`config.mk`:
```
export PLATFORM = asap7
export DESIGN_NAME = serial_sub_nbit_flat
export DESIGN_NICKNAME = d
export VERILOG_FILES = /design/src/rtl/serial_sub_nbit_if.sv /design/src/rtl/serial_sub_nbit.sv /design/src/flat_wrapper.sv
export SDC_FILE = /design/constraint.sdc
export NUM_CORES = 1
export LEC_CHECK = 0
export BUFFER_PORTS_ARGS = -buffer_cell BUFx2_ASAP7_75t_R
export CORE_MARGIN = 0.75
export CORE_UTILIZATION = 35
export CORNER = TC
export DETAILED_ROUTE_END_ITERATION = 6
export SLEW_MARGIN = 15
export SYNTH_ARGS = -nofsm -noshare
export SYNTH_HDL_FRONTEND = slang
export SYNTH_HIERARCHICAL = 1
export SYNTH_MINIMUM_KEEP_SIZE = 0
export SYNTH_SLANG_ARGS = --single-unit
```
`constraint.sdc`:
```
# times in ps, capacitances in fF
create_clock -name clk -period 420 [get_ports clk]
set_clock_uncertainty 5 [all_clocks]
set_input_delay 42 -clock clk [delete_from_list [all_inputs] [get_ports clk]]
set_output_delay 42 -clock clk [all_outputs]
set_load 0.5 [all_outputs]
```
`src/rtl/serial_sub_nbit_if.sv`:
```
// Handshake/operand bundle for the bit-serial subtractor.
// master drives operands and start; slave returns status and results.
interface serial_sub_nbit_if #(
  parameter int WIDTH = 8
);
  logic             start;
  logic [WIDTH-1:0] a;
  logic [WIDTH-1:0] b;
  logic             busy;
  logic             done;
  logic [WIDTH-1:0] diff;
  logic             bout;
  logic             ovf;

  modport master (
    output start, a, b,
    input  busy, done, diff, bout, ovf
  );

  modport slave (
    input  start, a, b,
    output busy, done, diff, bout, ovf
  );
endinterface

```
`src/rtl/serial_sub_nbit.sv`:
```
// Bit-serial a - b, LSB first, one bit per clock through a single
// full-subtractor cell with a registered borrow.

module serial_sub_bit_cell (
  input  logic x,
  input  logic y,
  input  logic br,
  output logic d,
  output logic br_next
);
  always_comb begin
    d       = x ^ y ^ br;
    br_next = (~x & y) | (~(x ^ y) & br);
  end
endmodule

module serial_sub_nbit #(
  parameter int WIDTH = 8
) (
  input  logic                 clk,
  input  logic                 rst,
  serial_sub_nbit_if.slave     bus
);
  localparam int CW = (WIDTH > 1) ? $clog2(WIDTH) : 1;
  localparam logic [CW-1:0] LAST = CW'(WIDTH - 1);

  typedef enum logic [1:0] {
    S_IDLE = 2'd0,
    S_RUN  = 2'd1,
    S_DONE = 2'd2
  } state_t;

  state_t           state_q, state_d;
  logic [WIDTH-1:0] sa_q, sa_d;
  logic [WIDTH-1:0] sb_q, sb_d;
  logic [WIDTH-1:0] sr_q, sr_d;
  logic             borrow_q, borrow_d;
  logic [CW-1:0]    cnt_q, cnt_d;
  logic             a_msb_q, a_msb_d;
  logic             b_msb_q, b_msb_d;
  logic [WIDTH-1:0] diff_q, diff_d;
  logic             bout_q, bout_d;
  logic             ovf_q, ovf_d;

  logic cell_d;
  logic cell_br_next;

  serial_sub_bit_cell u_cell (
    .x       (sa_q[0]),
    .y       (sb_q[0]),
    .br      (borrow_q),
    .d       (cell_d),
    .br_next (cell_br_next)
  );

  always_comb begin
    state_d  = state_q;
    sa_d     = sa_q;
    sb_d     = sb_q;
    sr_d     = sr_q;
    borrow_d = borrow_q;
    cnt_d    = cnt_q;
    a_msb_d  = a_msb_q;
    b_msb_d  = b_msb_q;
    diff_d   = diff_q;
    bout_d   = bout_q;
    ovf_d    = ovf_q;

    unique case (state_q)
      S_IDLE: begin
        if (bus.start) begin
          sa_d     = bus.a;
          sb_d     = bus.b;
          // operand MSBs kept aside: sa/sb are consumed by the shift
          a_msb_d  = bus.a[WIDTH-1];
          b_msb_d  = bus.b[WIDTH-1];
          borrow_d = 1'b0;
          cnt_d    = '0;
          state_d  = S_RUN;
        end
      end
      S_RUN: begin
        sa_d     = sa_q >> 1;
        sb_d     = sb_q >> 1;
        sr_d     = {cell_d, sr_q[WIDTH-1:1]};
        borrow_d = cell_br_next;
        cnt_d    = cnt_q + 1'b1;
        if (cnt_q == LAST) begin
          // last bit: publish all results on the same edge
          diff_d  = sr_d;
          bout_d  = cell_br_next;
          ovf_d   = (a_msb_q != b_msb_q) & (cell_d != a_msb_q);
          state_d = S_DONE;
        end
      end
      S_DONE: begin
        state_d = S_IDLE;
      end
      default: begin
        state_d = S_IDLE;
      end
    endcase
  end

  always_ff @(posedge clk) begin
    if (rst) begin
      state_q  <= S_IDLE;
      sa_q     <= '0;
      sb_q     <= '0;
      sr_q     <= '0;
      borrow_q <= 1'b0;
      cnt_q    <= '0;
      a_msb_q  <= 1'b0;
      b_msb_q  <= 1'b0;
      diff_q   <= '0;
      bout_q   <= 1'b0;
      ovf_q    <= 1'b0;
    end else begin
      state_q  <= state_d;
      sa_q     <= sa_d;
      sb_q     <= sb_d;
      sr_q     <= sr_d;
      borrow_q <= borrow_d;
      cnt_q    <= cnt_d;
      a_msb_q  <= a_msb_d;
      b_msb_q  <= b_msb_d;
      diff_q   <= diff_d;
      bout_q   <= bout_d;
      ovf_q    <= ovf_d;
    end
  end

  always_comb begin
    bus.busy = (state_q == S_RUN) || (state_q == S_DONE);
    bus.done = (state_q == S_DONE);
    bus.diff = diff_q;
    bus.bout = bout_q;
    bus.ovf  = ovf_q;
  end
endmodule

```
`src/flat_wrapper.sv`:
```
// flat-port wrapper written by rule: the top's interface ports become plain ports
module serial_sub_nbit_flat 
#(
  parameter int WIDTH = 8
)
  (clk, rst, bus_start, bus_a, bus_b, bus_busy, bus_done, bus_diff, bus_bout, bus_ovf);
  serial_sub_nbit_if #(.WIDTH(WIDTH)) bus_i ();
  input  logic clk;
  input  logic rst;
  input wire logic [$bits(bus_i.start)-1:0] bus_start;
  input wire logic [$bits(bus_i.a)-1:0] bus_a;
  input wire logic [$bits(bus_i.b)-1:0] bus_b;
  output wire logic [$bits(bus_i.busy)-1:0] bus_busy;
  output wire logic [$bits(bus_i.done)-1:0] bus_done;
  output wire logic [$bits(bus_i.diff)-1:0] bus_diff;
  output wire logic [$bits(bus_i.bout)-1:0] bus_bout;
  output wire logic [$bits(bus_i.ovf)-1:0] bus_ovf;
  assign bus_i.start = bus_start;
  assign bus_i.a = bus_a;
  assign bus_i.b = bus_b;
  assign bus_busy = bus_i.busy;
  assign bus_done = bus_i.done;
  assign bus_diff = bus_i.diff;
  assign bus_bout = bus_i.bout;
  assign bus_ovf = bus_i.ovf;
  serial_sub_nbit #(.WIDTH(WIDTH)) u_core (.clk(clk), .rst(rst), .bus(bus_i));
endmodule
```
`asap7_excerpts/config.mk`:
```
# Excerpt of asap7/config.mk
# The design's config.mk overrides what is set with ?=.
export DONT_USE_CELLS          = *x1p*_ASAP7* *xp*_ASAP7*
export DONT_USE_CELLS          += SDF* ICG*
export IO_PLACER_H             ?= M4
export IO_PLACER_V             ?= M5
export MIN_ROUTING_LAYER       ?= M2
export MIN_CLK_ROUTING_LAYER   ?= M4
export MAX_ROUTING_LAYER       ?= M7
```
`asap7_excerpts/tech.lef`:
```
# Excerpt of asap7/lef/asap7_tech_1x_201209.lef
LAYER M2
  TYPE ROUTING ;
  DIRECTION HORIZONTAL ;
  WIDTH 0.018 ;
  PITCH 0.045 0.036 ;
END M2
LAYER M3
  TYPE ROUTING ;
  DIRECTION VERTICAL ;
  PITCH 0.036 ;
  WIDTH 0.018 ;
END M3
LAYER M4
  TYPE ROUTING ;
  DIRECTION HORIZONTAL ;
  PITCH 0.048 ;
  WIDTH 0.024 ;
END M4
LAYER M5
  TYPE ROUTING ;
  DIRECTION VERTICAL ;
  PITCH 0.048 ;
  WIDTH 0.024 ;
END M5
LAYER M6
  TYPE ROUTING ;
  DIRECTION HORIZONTAL ;
  PITCH 0.064 ;
  WIDTH 0.032 ;
END M6
LAYER M7
  TYPE ROUTING ;
  DIRECTION VERTICAL ;
  PITCH 0.064 ;
  WIDTH 0.032 ;
  TYPE ROUTING ;
  DIRECTION VERTICAL ;
END M7
# Excerpt of asap7/lef/asap7sc7p5t_28_R_1x_220121a.lef
SITE asap7sc7p5t
  CLASS CORE ;
  SIZE 0.054 BY 0.270 ;
END asap7sc7p5t
```
`asap7_excerpts/setRC.tcl`:
```
# Excerpt of asap7/setRC.tcl
# Resistance in kohm and capacitance in fF, per um of wire. Final timing uses extracted values instead.
set_layer_rc -layer M2 -resistance 4.62311E-02 -capacitance 1.84542E-01
set_layer_rc -layer M3 -resistance 3.63251E-02 -capacitance 1.53955E-01
set_layer_rc -layer M4 -resistance 2.03083E-02 -capacitance 1.89434E-01
set_layer_rc -layer M5 -resistance 1.93005E-02 -capacitance 1.71593E-01
set_layer_rc -layer M6 -resistance 1.18619E-02 -capacitance 1.76146E-01
set_layer_rc -layer M7 -resistance 1.25311E-02 -capacitance 1.47030E-01
set_wire_rc -signal -resistance 3.23151E-02 -capacitance 1.73323E-01
set_wire_rc -clock -resistance 5.13971E-02 -capacitance 1.44549E-01
```
`asap7_excerpts/cells.lib`:
```
/* Excerpt of the cell library that the flow read, with its values unchanged. It holds, for a
   selection of cell families, the type with the most total area after synthesis of run 1. Some
   cells of the worst setup path after layout of run 1 are included. Delay tables are given for some
   arcs of that path, cut to the rows and columns near its slews and loads. Units and nominal
   conditions, the same in each file, are given once. Other cells, attributes and tables are
   omitted. */
/* asap7/lib/NLDM/asap7sc7p5t_AO_RVT_TT_nldm_211120.lib.gz */
library (asap7sc7p5t_AO_RVT_TT_nldm_211120) {
  delay_model : table_lookup;
  capacitive_load_unit (1,ff);
  leakage_power_unit : "1pW";
  time_unit : "1ps";
  voltage_unit : "1V";
  input_threshold_pct_fall : 50;
  input_threshold_pct_rise : 50;
  nom_temperature : 25;
  nom_voltage : 0.7;
  output_threshold_pct_fall : 50;
  output_threshold_pct_rise : 50;
  slew_lower_threshold_pct_fall : 10;
  slew_lower_threshold_pct_rise : 10;
  slew_upper_threshold_pct_fall : 90;
  slew_upper_threshold_pct_rise : 90;
  operating_conditions (PVT_0P7V_25C) {
    process : 1;
    temperature : 25;
    voltage : 0.7;
  }
  cell (AOI221x1_ASAP7_75t_R) {
    area : 0.20412;
    leakage_power () {
      value : 109.734;
    }
    pin (Y) {
      direction : output;
      function : "(!A1 * !B1 * !C) + (!A1 * !B2 * !C) + (!A2 * !B1 * !C) + (!A2 * !B2 * !C)";
    }
    pin (A1) {
      direction : input;
      capacitance : 0.882277;
      rise_capacitance : 0.86557;
      fall_capacitance : 0.882277;
    }
    pin (A2) {
      direction : input;
      capacitance : 0.835462;
      rise_capacitance : 0.826787;
      fall_capacitance : 0.835462;
    }
    pin (B1) {
      direction : input;
      capacitance : 0.88196;
      rise_capacitance : 0.869518;
      fall_capacitance : 0.88196;
    }
    pin (B2) {
      direction : input;
      capacitance : 0.841105;
      rise_capacitance : 0.8349;
      fall_capacitance : 0.841105;
    }
    pin (C) {
      direction : input;
      capacitance : 0.869254;
      rise_capacitance : 0.869254;
      fall_capacitance : 0.868518;
    }
  }
}
/* asap7/lib/NLDM/asap7sc7p5t_INVBUF_RVT_TT_nldm_220122.lib.gz */
library (asap7sc7p5t_INVBUF_RVT_TT_nldm_211120) {
  lu_table_template (delay_template_7x7_x1) {
    variable_1 : input_net_transition;
    variable_2 : total_output_net_capacitance;
  }
  cell (BUFx3_ASAP7_75t_R) {
    area : 0.08748;
    pin (Y) {
      direction : output;
      function : "A";
      timing () {
        related_pin : "A";
        timing_sense : positive_unate;
        timing_type : combinational;
        cell_rise (delay_template_7x7_x1) {
          index_1 ("10, 20");
          index_2 ("5.76, 11.52");
          values ( \
            "23.7218, 31.6066", \
            "26.961, 34.7612" \
          );
        }
      }
    }
    pin (A) {
      direction : input;
      capacitance : 0.62959;
      rise_capacitance : 0.62959;
      fall_capacitance : 0.629566;
    }
  }
  cell (INVx1_ASAP7_75t_R) {
    area : 0.04374;
    leakage_power () {
      value : 51.1588;
    }
    pin (Y) {
      direction : output;
      function : "!A";
      timing () {
        related_pin : "A";
        timing_sense : negative_unate;
        timing_type : combinational;
        cell_fall (delay_template_7x7_x1) {
          index_1 ("20, 40");
          index_2 ("2.88, 5.76");
          values ( \
            "18.4017, 27.697", \
            "24.5832, 35.049" \
          );
        }
      }
    }
    pin (A) {
      direction : input;
      capacitance : 0.619928;
      rise_capacitance : 0.619928;
      fall_capacitance : 0.619647;
    }
  }
}
/* asap7/lib/NLDM/asap7sc7p5t_OA_RVT_TT_nldm_211120.lib.gz */
library (asap7sc7p5t_OA_RVT_TT_nldm_211120) {
  cell (OA211x2_ASAP7_75t_R) {
    area : 0.11664;
    leakage_power () {
      value : 158.446;
    }
    pin (Y) {
      direction : output;
      function : "(A1 * B * C) + (A2 * B * C)";
    }
    pin (A1) {
      direction : input;
      capacitance : 0.488092;
      rise_capacitance : 0.483123;
      fall_capacitance : 0.488092;
    }
    pin (A2) {
      direction : input;
      capacitance : 0.516908;
      rise_capacitance : 0.516651;
      fall_capacitance : 0.516908;
    }
    pin (B) {
      direction : input;
      capacitance : 0.393812;
      rise_capacitance : 0.393812;
      fall_capacitance : 0.387549;
    }
    pin (C) {
      direction : input;
      capacitance : 0.404454;
      rise_capacitance : 0.404454;
      fall_capacitance : 0.395856;
    }
  }
}
/* asap7/lib/NLDM/asap7sc7p5t_SEQ_RVT_TT_nldm_220123.lib */
library (asap7sc7p5t_SEQ_RVT_TT_nldm_220123) {
  cell (DFFHQNx1_ASAP7_75t_R) {
    area : 0.2916;
    leakage_power () {
      value : 229.737;
    }
    pin (QN) {
      direction : output;
      function : "IQN";
    }
    pin (CLK) {
      direction : input;
      capacitance : 0.474736;
      rise_capacitance : 0.474467;
      fall_capacitance : 0.474736;
    }
    pin (D) {
      direction : input;
      capacitance : 0.558822;
      rise_capacitance : 0.558822;
      fall_capacitance : 0.555706;
    }
    ff (IQN,IQNN) {
      clocked_on : "CLK";
      next_state : "!D";
    }
  }
}
/* asap7/lib/NLDM/asap7sc7p5t_SIMPLE_RVT_TT_nldm_211120.lib.gz */
library (asap7sc7p5t_SIMPLE_RVT_TT_nldm_211120) {
  lu_table_template (delay_template_7x7_x1) {
    variable_1 : input_net_transition;
    variable_2 : total_output_net_capacitance;
  }
  cell (NAND2x1_ASAP7_75t_R) {
    area : 0.08748;
    leakage_power () {
      value : 91.2355;
    }
    pin (Y) {
      direction : output;
      function : "(!A) + (!B)";
      timing () {
        related_pin : "B";
        timing_sense : negative_unate;
        timing_type : combinational;
        cell_rise (delay_template_7x7_x1) {
          index_1 ("80, 160");
          index_2 ("0.72, 1.44, 2.88");
          values ( \
            "24.1527, 30.6965, 40.686", \
            "33.4962, 42.2914, 56.0224" \
          );
        }
      }
    }
    pin (A) {
      direction : input;
      capacitance : 0.990183;
      rise_capacitance : 0.990183;
      fall_capacitance : 0.953971;
    }
    pin (B) {
      direction : input;
      capacitance : 0.990331;
      rise_capacitance : 0.988843;
      fall_capacitance : 0.990331;
    }
  }
  cell (OR3x1_ASAP7_75t_R) {
    area : 0.08748;
    pin (Y) {
      direction : output;
      function : "(A) + (B) + (C)";
      timing () {
        related_pin : "A";
        timing_sense : positive_unate;
        timing_type : combinational;
        cell_fall (delay_template_7x7_x1) {
          index_1 ("20, 40");
          index_2 ("11.52, 23.04, 46.08");
          values ( \
            "68.614, 106.062, 180.722", \
            "74.2353, 111.694, 186.353" \
          );
        }
      }
    }
    pin (A) {
      direction : input;
      capacitance : 0.591509;
      rise_capacitance : 0.591509;
      fall_capacitance : 0.589412;
    }
    pin (B) {
      direction : input;
      capacitance : 0.553062;
      rise_capacitance : 0.541743;
      fall_capacitance : 0.553062;
    }
    pin (C) {
      direction : input;
      capacitance : 0.553348;
      rise_capacitance : 0.540973;
      fall_capacitance : 0.553348;
    }
  }
}
```
## Use of the excerpt's cells after synthesis of run 1

Instances and area:

| cell type | count | total area (um^2) |
|---|---|---|
| DFFHQNx1 | 41 | 11.956 |
| AOI221x1 | 13 | 2.654 |
| NAND2x1 | 26 | 2.274 |
| OA211x2 | 18 | 2.100 |
| INVx1 | 27 | 1.181 |
| BUFx3 | 6 | 0.525 |
| OR3x1 | 5 | 0.437 |
| types not in the excerpt (20) | 61 | 6.444 |
| all cells | 197 | 27.571 |

## Slew, load and delay along the final worst setup path of run 1

With extracted wires. A load is pins plus wire; the timer also models wire resistance, so a delay can differ from the table's value at that load.

- Path kind: register to register
- Launch clock arrival: 51.6 ps

Arcs:

| cell type | timing arc | transitions | input wire delay (ps) | input slew (ps) | fanout | output load (fF) | arc delay (ps) |
|---|---|---|---|---|---|---|---|
| DFFHQNx1 | CLK->QN | rise->rise | 0.0 | 34.7 | 1 | 0.64 | 55.3 |
| BUFx3 | A->Y | rise->rise | 0.0 | 16.7 | 13 | 10.86 | 32.4 |
| INVx1 | A->Y | rise->fall | 0.9 | 37.3 | 5 | 3.70 | 26.5 |
| OR3x1 | A->Y | fall->fall | 0.2 | 33.3 | 21 | 19.05 | 93.1 |
| NAND2x1 | B->Y | fall->rise | 7.8 | 146.9 | 1 | 0.63 | 30.9 |
| OA211x2 | B->Y | rise->rise | 0.1 | 33.2 | 1 | 0.60 | 31.3 |

- Arrival: 330.1 ps
- Required time: 454.6 ps
- Slack: 124.4 ps

==> results.sh, run 1 <==
export IMPL_run_status="complete, no violations"
export IMPL_crit_path_start_kind="flop"
export IMPL_cts_root_buf="BUFx2"
export IMPL_core_area_sq_um=76.52
export IMPL_ios=31
export IMPL_n_antenna_cell=0
export IMPL_finalCriticalPeriod_ps=295.6
export IMPL_die_area_sq_um=107.6
export IMPL_port_buffers=30
export IMPL_gr_usage_all_layers=0.05104
export IMPL_post_drt_wl_per_cell_um=1.483
export IMPL_start_util=0.3603
export IMPL_firstDrtPassIters=4
export IMPL_cts_buffers=5
export IMPL_die_y_um=10.38
export IMPL_clockBufferDepth=2
export IMPL_path_max_fanout=21
export IMPL_drive_gt1_frac=0.3829
export IMPL_grt_pass1_wl_um=730
export IMPL_cts_tree="built"
export IMPL_dpl_worst_slack_ps=132.3
export IMPL_cts_sinks=41
export IMPL_clk_pin_slew_ps=35
export IMPL_final_setup_viol_count=0
export IMPL_layout_cells_non_filler=286
export IMPL_cts_setup_buffers=0
export IMPL_max_freq_mhz=3383
export IMPL_totalNegativeSetupSlack_ps=0
export IMPL_postPlaceCellArea_sq_um=30.38
export IMPL_final_area_sq_um=30.97
export IMPL_vdd_drop_max_uv=1772
export IMPL_path_class="flop to flop"
export IMPL_netlist_area_sq_um=27.57
export IMPL_synthToLayoutAreaGrowth_pct=12.32
export IMPL_hold_viol=0
export IMPL_via_count=1729
export IMPL_post_route_period_util=0.7038
export IMPL_maxCapViolCount=0
export IMPL_rsz0062_at_grt="false"
export IMPL_overflow=0
export IMPL_worstPathArrival_ps=330
export IMPL_synth_nets=217
export IMPL_min_delay_path_class="primary input to flop"
export IMPL_viasPerCell=6.045
export IMPL_chipWidth_um=10.38
export IMPL_synth_avg_cell_area_sq_um=0.1400
export IMPL_endpoint_kind="flop"
export IMPL_routed_wl_um=424
export IMPL_powerDensity_mw_per_mm2=6893
export IMPL_dp_cells=278
export IMPL_synthCells=197
export IMPL_clk_latency_ps=52
export IMPL_fin_nets=241
export IMPL_drt_initial_drc_count=29
export IMPL_max_slew_margin_rel=0.4293
export IMPL_cts_resized=0
export IMPL_cp_required_ps=455
export IMPL_drc=0
export IMPL_fin_ws_ps=124.4
export IMPL_ant_nets=0
export IMPL_gp_congestion=0.5092
export IMPL_yosysUniqueCellTypes=27
export IMPL_synth_seq_cells=41
export IMPL_grt_pass1_vias=1631
export IMPL_synth_seq_area_share=0.4336
export IMPL_slew_violations=0
export IMPL_power_leakage_nw=24.38
export IMPL_yosysWarnings=34
export IMPL_hpwlAfterDp_um=282.3
export IMPL_num_rows=32
export IMPL_grt_max_degree=37
export IMPL_postCtsHoldBufs=0
export IMPL_htree_levels=2
export IMPL_total_power_w=0.0002134
export IMPL_tightest_slew_ps=182.6
==> kinds of logic (layout without fill, tap and decap cells) <==
group	Yosys count	after routing	synth area share
AOI/OAI and AO/OA	64	64	0.2988
and+or+nand+nor	46	46	0.1528
buffers and inverters	44	69	0.1015
DFF	41	41	0.4336
adders and majority gates	1	1	0.007403
xor gates and xnor gates	1	1	0.005817
==> flip-flops by register name, indices dropped and copies added, names as in the netlist <==
register	cells
u_core/a_msb_q	1
u_core/bus.diff	8
u_core/b_msb_q	1
u_core/borrow_q	1
u_core/sa_q	8
u_core/sr_q	7
u_core/bus.ovf	1
u_core/state_q	2
u_core/sb_q	8
u_core/cnt_q	3
u_core/bus.bout	1
==> cells in the final DEF (no fill, tap or decap) <==
master,synthesis,layout
AND2x2,1,1
AND3x1,2,2
AND3x2,1,1
AO21x1,8,8
AOI211x1,2,2
AOI21x1,1,1
AOI221x1,13,13
BUFx2,5,38
BUFx3,6,1
DFFHQNx1,41,41
FAx1,1,1
INVx1,27,27
INVx3,2,2
INVx8,1,1
NAND2x1,26,26
NAND2x2,1,1
NOR2x1,7,7
NOR3x1,1,1
OA211x2,18,18
OA21x2,19,19
OA22x2,1,1
OAI21x1,2,2
OR3x1,5,5
OR4x1,1,1
OR4x2,1,1
XOR2x2,1,1
==> critical path, stage by stage (launching register included) <==
cell and delay [ps]:
DFFHQNx1 55, BUFx3 32, INVx1 27, OR3x1 93, NAND2x1 31, OA211x2 31
==> Yosys cell counts (all sizes together) <==
cell type | instances | area [sq um]
AND2 | 1 | 0.08748
AND3 | 3 | 0.2770
AO21 | 8 | 0.6998
AOI21 | 1 | 0.1166
AOI211 | 2 | 0.3499
AOI221 | 13 | 2.654
BUF | 14 | 1.327
DFFHQN | 41 | 11.96
FA | 1 | 0.2041
INV | 30 | 1.473
NAND2 | 27 | 2.420
NOR2 | 7 | 0.6124
NOR3 | 1 | 0.1604
OA21 | 19 | 1.939
OA211 | 18 | 2.100
OA22 | 1 | 0.1458
OAI21 | 2 | 0.2333
OR3 | 5 | 0.4374
OR4 | 2 | 0.2187
XOR2 | 1 | 0.1604
==> area by class of cell <==
type / instances / area [sq um]
fill: 399 / 45.55
multi-input combinational: 112 / 12.82
sequential: 41 / 11.96
timing repair buffer: 31 / 2.274
tap: 64 / 1.866
inverter: 30 / 1.473
clock buffer: 8 / 0.5832
==> power breakdown <==
part	internal (W)	total, W	switching, W	leakage, nW
Combinational	0.0000152	0.0000332	0.0000180	14.7
Clock	0.0000191	0.0000539	0.0000348	0.546
Sequential	0.000122	0.000126	0.00000428	9.17
Total	0.000156	0.000213	0.0000570	24.4
==> worst paths after layout <==
| kind | from | end | slack, ps | depth (start not counted) |
|---|---|---|---|---|
| hold reg to reg | u_core/sa_q[4]$_SDFFE_PP0P_ | u_core/sa_q[4]$_SDFFE_PP0P_ | 52 | 1 |
| setup / recovery | u_core/state_q[1]$_SDFFE_PP0P_ | u_core/bus.diff[4]$_SDFFE_PP0P_ | 124 | 5 |
| hold / removal | bus_b[6] | u_core/sb_q[6]$_SDFFE_PP0P_ | 9 | 3 |
| setup reg to reg | u_core/state_q[1]$_SDFFE_PP0P_ | u_core/bus.diff[4]$_SDFFE_PP0P_ | 124 | 5 |
==> per-layer routing <==
metal  wire (um)  vias to the layer above  part of all wire  GRT usage
M1             -                      716                 -          -
M2           196                      917              0.46     0.1202
M3           185                       82              0.44    0.09213
M4            30                       14             0.071    0.02307
M5            11                        0             0.026    0.01475
M6             0                        0                 0          0
M7             0                        -                 0          0
==> per-stage QoR <==
stage                     utilization  hold WS (ps)
after floorplan                     -         50.89
after global placement         0.3971         53.24
after detailed placement       0.3971         52.51
after CTS                      0.4047         7.331
after global routing           0.4047         5.666
final                          0.4047         8.978
Note: power is estimated with default switching activity, not from simulation.
==> inputs of run 2 (changes only) <==
--- a/config.mk
+++ b/config.mk
@@ -5,6 +5,7 @@
 export SDC_FILE = /design/constraint.sdc
 export NUM_CORES = 1
 export LEC_CHECK = 0
+export ABC_AREA = 1
 export BUFFER_PORTS_ARGS = -buffer_cell BUFx2_ASAP7_75t_R
 export CORE_MARGIN = 0.75
 export CORE_UTILIZATION = 35
==> constraint.sdc (replaced) <==
# times in ps, capacitances in fF
create_clock -name clk -period 275 [get_ports clk]
set_clock_uncertainty 5 [all_clocks]
set_input_delay 27.5 -clock clk [delete_from_list [all_inputs] [get_ports clk]]
set_output_delay 27.5 -clock clk [all_outputs]
set_load 0.5 [all_outputs]
==> results.sh, run 2 <==
export IMPL_gp_congestion=0.5075
export IMPL_path_class="flop to output port"
export IMPL_fill_cells=465
export IMPL_routed_wl_um=464
export IMPL_cts_buffers=5
export IMPL_synth_avg_cell_area_sq_um=0.1267
export IMPL_yosys_top_cells_area="DFFHQNx1, AOI21x1, NAND2x1"
export IMPL_synth_seq_area_share=0.3868
export IMPL_viasPerCell=5.339
export IMPL_ys_flop_type="DFFHQNx1"
export IMPL_pwr_share_seq=0.509
export IMPL_ios=31
export IMPL_m3_usage=0.1065
export IMPL_post_route_period_util=0.9591
export IMPL_grt_max_degree=28
export IMPL_cts_tree="built"
export IMPL_synth_top_cell_area_share=0.3868
export IMPL_path_max_fanout=11
export IMPL_drt_initial_drc_count=19
export IMPL_p_comb_frac=0.215
export IMPL_num_rows=34
export IMPL_netlist_area_sq_um=30.91
export IMPL_fin_nets=314
export IMPL_powerDensity_mw_per_mm2=10410
export IMPL_min_delay_path_class="primary input to flop"
export IMPL_yosysWarnings=34
export IMPL_crit_path_start_kind="flop"
export IMPL_regArea_sq_um=11.97
export IMPL_critPathTopFamily="flip-flops"
export IMPL_post_drt_wl_per_cell_um=1.278
export IMPL_cp_required_ps=243
export IMPL_synthTopCellsByCount="AOI21x1, NAND2x1, INVx1, DFFHQNx1, OA21x2"
export IMPL_synth_area_leader_cell="DFFHQNx1"
export IMPL_hold_viol=0
export IMPL_ant_nets=0
export IMPL_synthArstFlopShare=0
export IMPL_cts_sinks=41
export IMPL_rsz0062_at_grt="false"
export IMPL_slowest_stage="DFFHQNx2"
export IMPL_via_count=1938
export IMPL_synth_seq_cells=41
export IMPL_cts_root_buf="BUFx2"
export IMPL_endpoint_kind="output port"
export IMPL_grt_pass1_vias=1951
export IMPL_totalNegativeSetupSlack_ps=0
export IMPL_switching_share=0.2908
export IMPL_hpwlAfterDp_um=333.3
export IMPL_power_switching_w=0.0001099
export IMPL_tightest_slew_ps=110.5
export IMPL_die_area_sq_um=118.7
export IMPL_grt_pass1_wl_um=814
export IMPL_clk_latency_ps=54
export IMPL_finalCriticalPeriod_ps=263.8
export IMPL_core_area_sq_um=85.76
export IMPL_m2_usage=0.1159
export IMPL_p_clk_frac=0.275
export IMPL_max_freq_mhz=3791
export IMPL_overflow=0
export IMPL_max_stage_delay_ps=83
export IMPL_path_cells="INVx3 -> NOR2x2 -> OR2x2 -> BUFx2"
export IMPL_final_setup_viol_count=0
export IMPL_final_core_util=0.4233
export IMPL_max_slew_margin_rel=0.6547
export IMPL_start_util=0.3604
export IMPL_synthToLayoutAreaGrowth_pct=17.45
export IMPL_slew_violations=0
export IMPL_firstDrtPassIters=2
export IMPL_chipWidth_um=10.90
export IMPL_htree_levels=2
export IMPL_power_leakage_nw=29.18
export IMPL_clockBufferDepth=2
export IMPL_maxCapViolCount=0
export IMPL_p_int_w=0.0002680
export IMPL_path_buf_inv=2
export IMPL_grt_busiest_layer="M2"
export IMPL_port_buffers=30
export IMPL_die_y_um=10.90
export IMPL_multi_input_area_sq_um=15.09
export IMPL_worstPathArrival_ps=231
export IMPL_run_status="complete, no violations"
export IMPL_final_cell_mix="BUFx2, NAND2x1, AOI21x1"
export IMPL_grt_use_m4=0.01673
export IMPL_drive_gt1_frac=0.3220
export IMPL_synthCells=244
export IMPL_gr_usage_all_layers=0.05171
export IMPL_synth_nets=264
export IMPL_yosysUniqueCellTypes=23
export IMPL_final_common_cell="BUFx2"
export IMPL_vdd_drop_max_uv=2360
export IMPL_n_antenna_cell=0
export IMPL_clk_pin_slew_ps=39
export IMPL_drc=0
-- run 2: power by group through the flow --
stage	combinational, W	sequential, W	clock, W
floorplan	0.0000688	0.000200	0
global placement	0.0000747	0.000200	0
detailed placement	0.0000750	0.000200	0
CTS	0.0000816	0.000192	0.000106
global route	0.0000865	0.000193	0.000112
finish	0.0000814	0.000192	0.000104
-- run 2: final timing paths --
kind | startpoint | endpoint | slack [ps] | cells after the start
max | u_core/state_q[1]$_SDFFE_PP0P_ | bus_busy | 11 | 4
min | bus_a[1] | u_core/sa_q[1]$_SDFFE_PP0P_ | 3 | 4
min reg2reg | u_core/sa_q[6]$_SDFFE_PP0P_ | u_core/sa_q[5]$_SDFFE_PP0P_ | 59 | 3
max reg2reg | u_core/sa_q[0]$_SDFFE_PP0P_ | u_core/bus.ovf$_SDFFE_PP0P_ | 31 | 9
-- run 2: tightest hold or removal path, cell delays in order --
cell and delay [ps]:
BUFx2 15, BUFx2 17, NAND2x1 12, AOI21x1 10
-- run 2: through the flow --
stage	setup WS (ps)	std cells	cell area, sq um	power [W]	hold slack [ps]
after CTS	6.792	360	36.07	0.0003801	0.6734
after detailed placement	-15.68	334	33.93	0.0002754	50.88
after floorplan	5.659	244	30.91	0.0002689	31.67
final	11.24	363	36.30	0.0003779	2.802
after global placement	-8.323	334	33.93	0.0002751	50.54
after global routing	1.998	363	36.30	0.0003909	0.1655
-- run 2: layout make-up --
cell class,count,share of cell area
clock buffers,8,0.02209
inverters,47,0.06104
multi-input cells,143,0.4157
flip-flops and latches,41,0.3297
well taps,68,0.05462
repair buffers,56,0.1169
-- run 2: timing repair --
action | CTS | global route
endpoints found under the setup margin | 1 | 1
endpoints found under the hold margin | 18 | 3
resized for setup | 0 | 1
pin swaps | 1 | 0
setup buffers | 2 | 0
hold buffers | 16 | 3
-- run 2: metal layers --
metal,routed length [um],part of all wire,vias to the layer above
M7,0,0,-
M6,0,0,0
M5,7,0.015,0
M4,19,0.041,16
M3,230,0.50,43
M2,206,0.44,1026
M1,-,-,853
-- run 2: logic make-up after synthesis --
kind of cell	count (synthesis)	synth area share
buffers and inverters	60	0.1250
flip-flops	41	0.3868
AND/OR/NAND/NOR	61	0.1868
AO/OA/AOI/OAI	81	0.2948
adder cells (fa/ha/maj)	1	0.006604
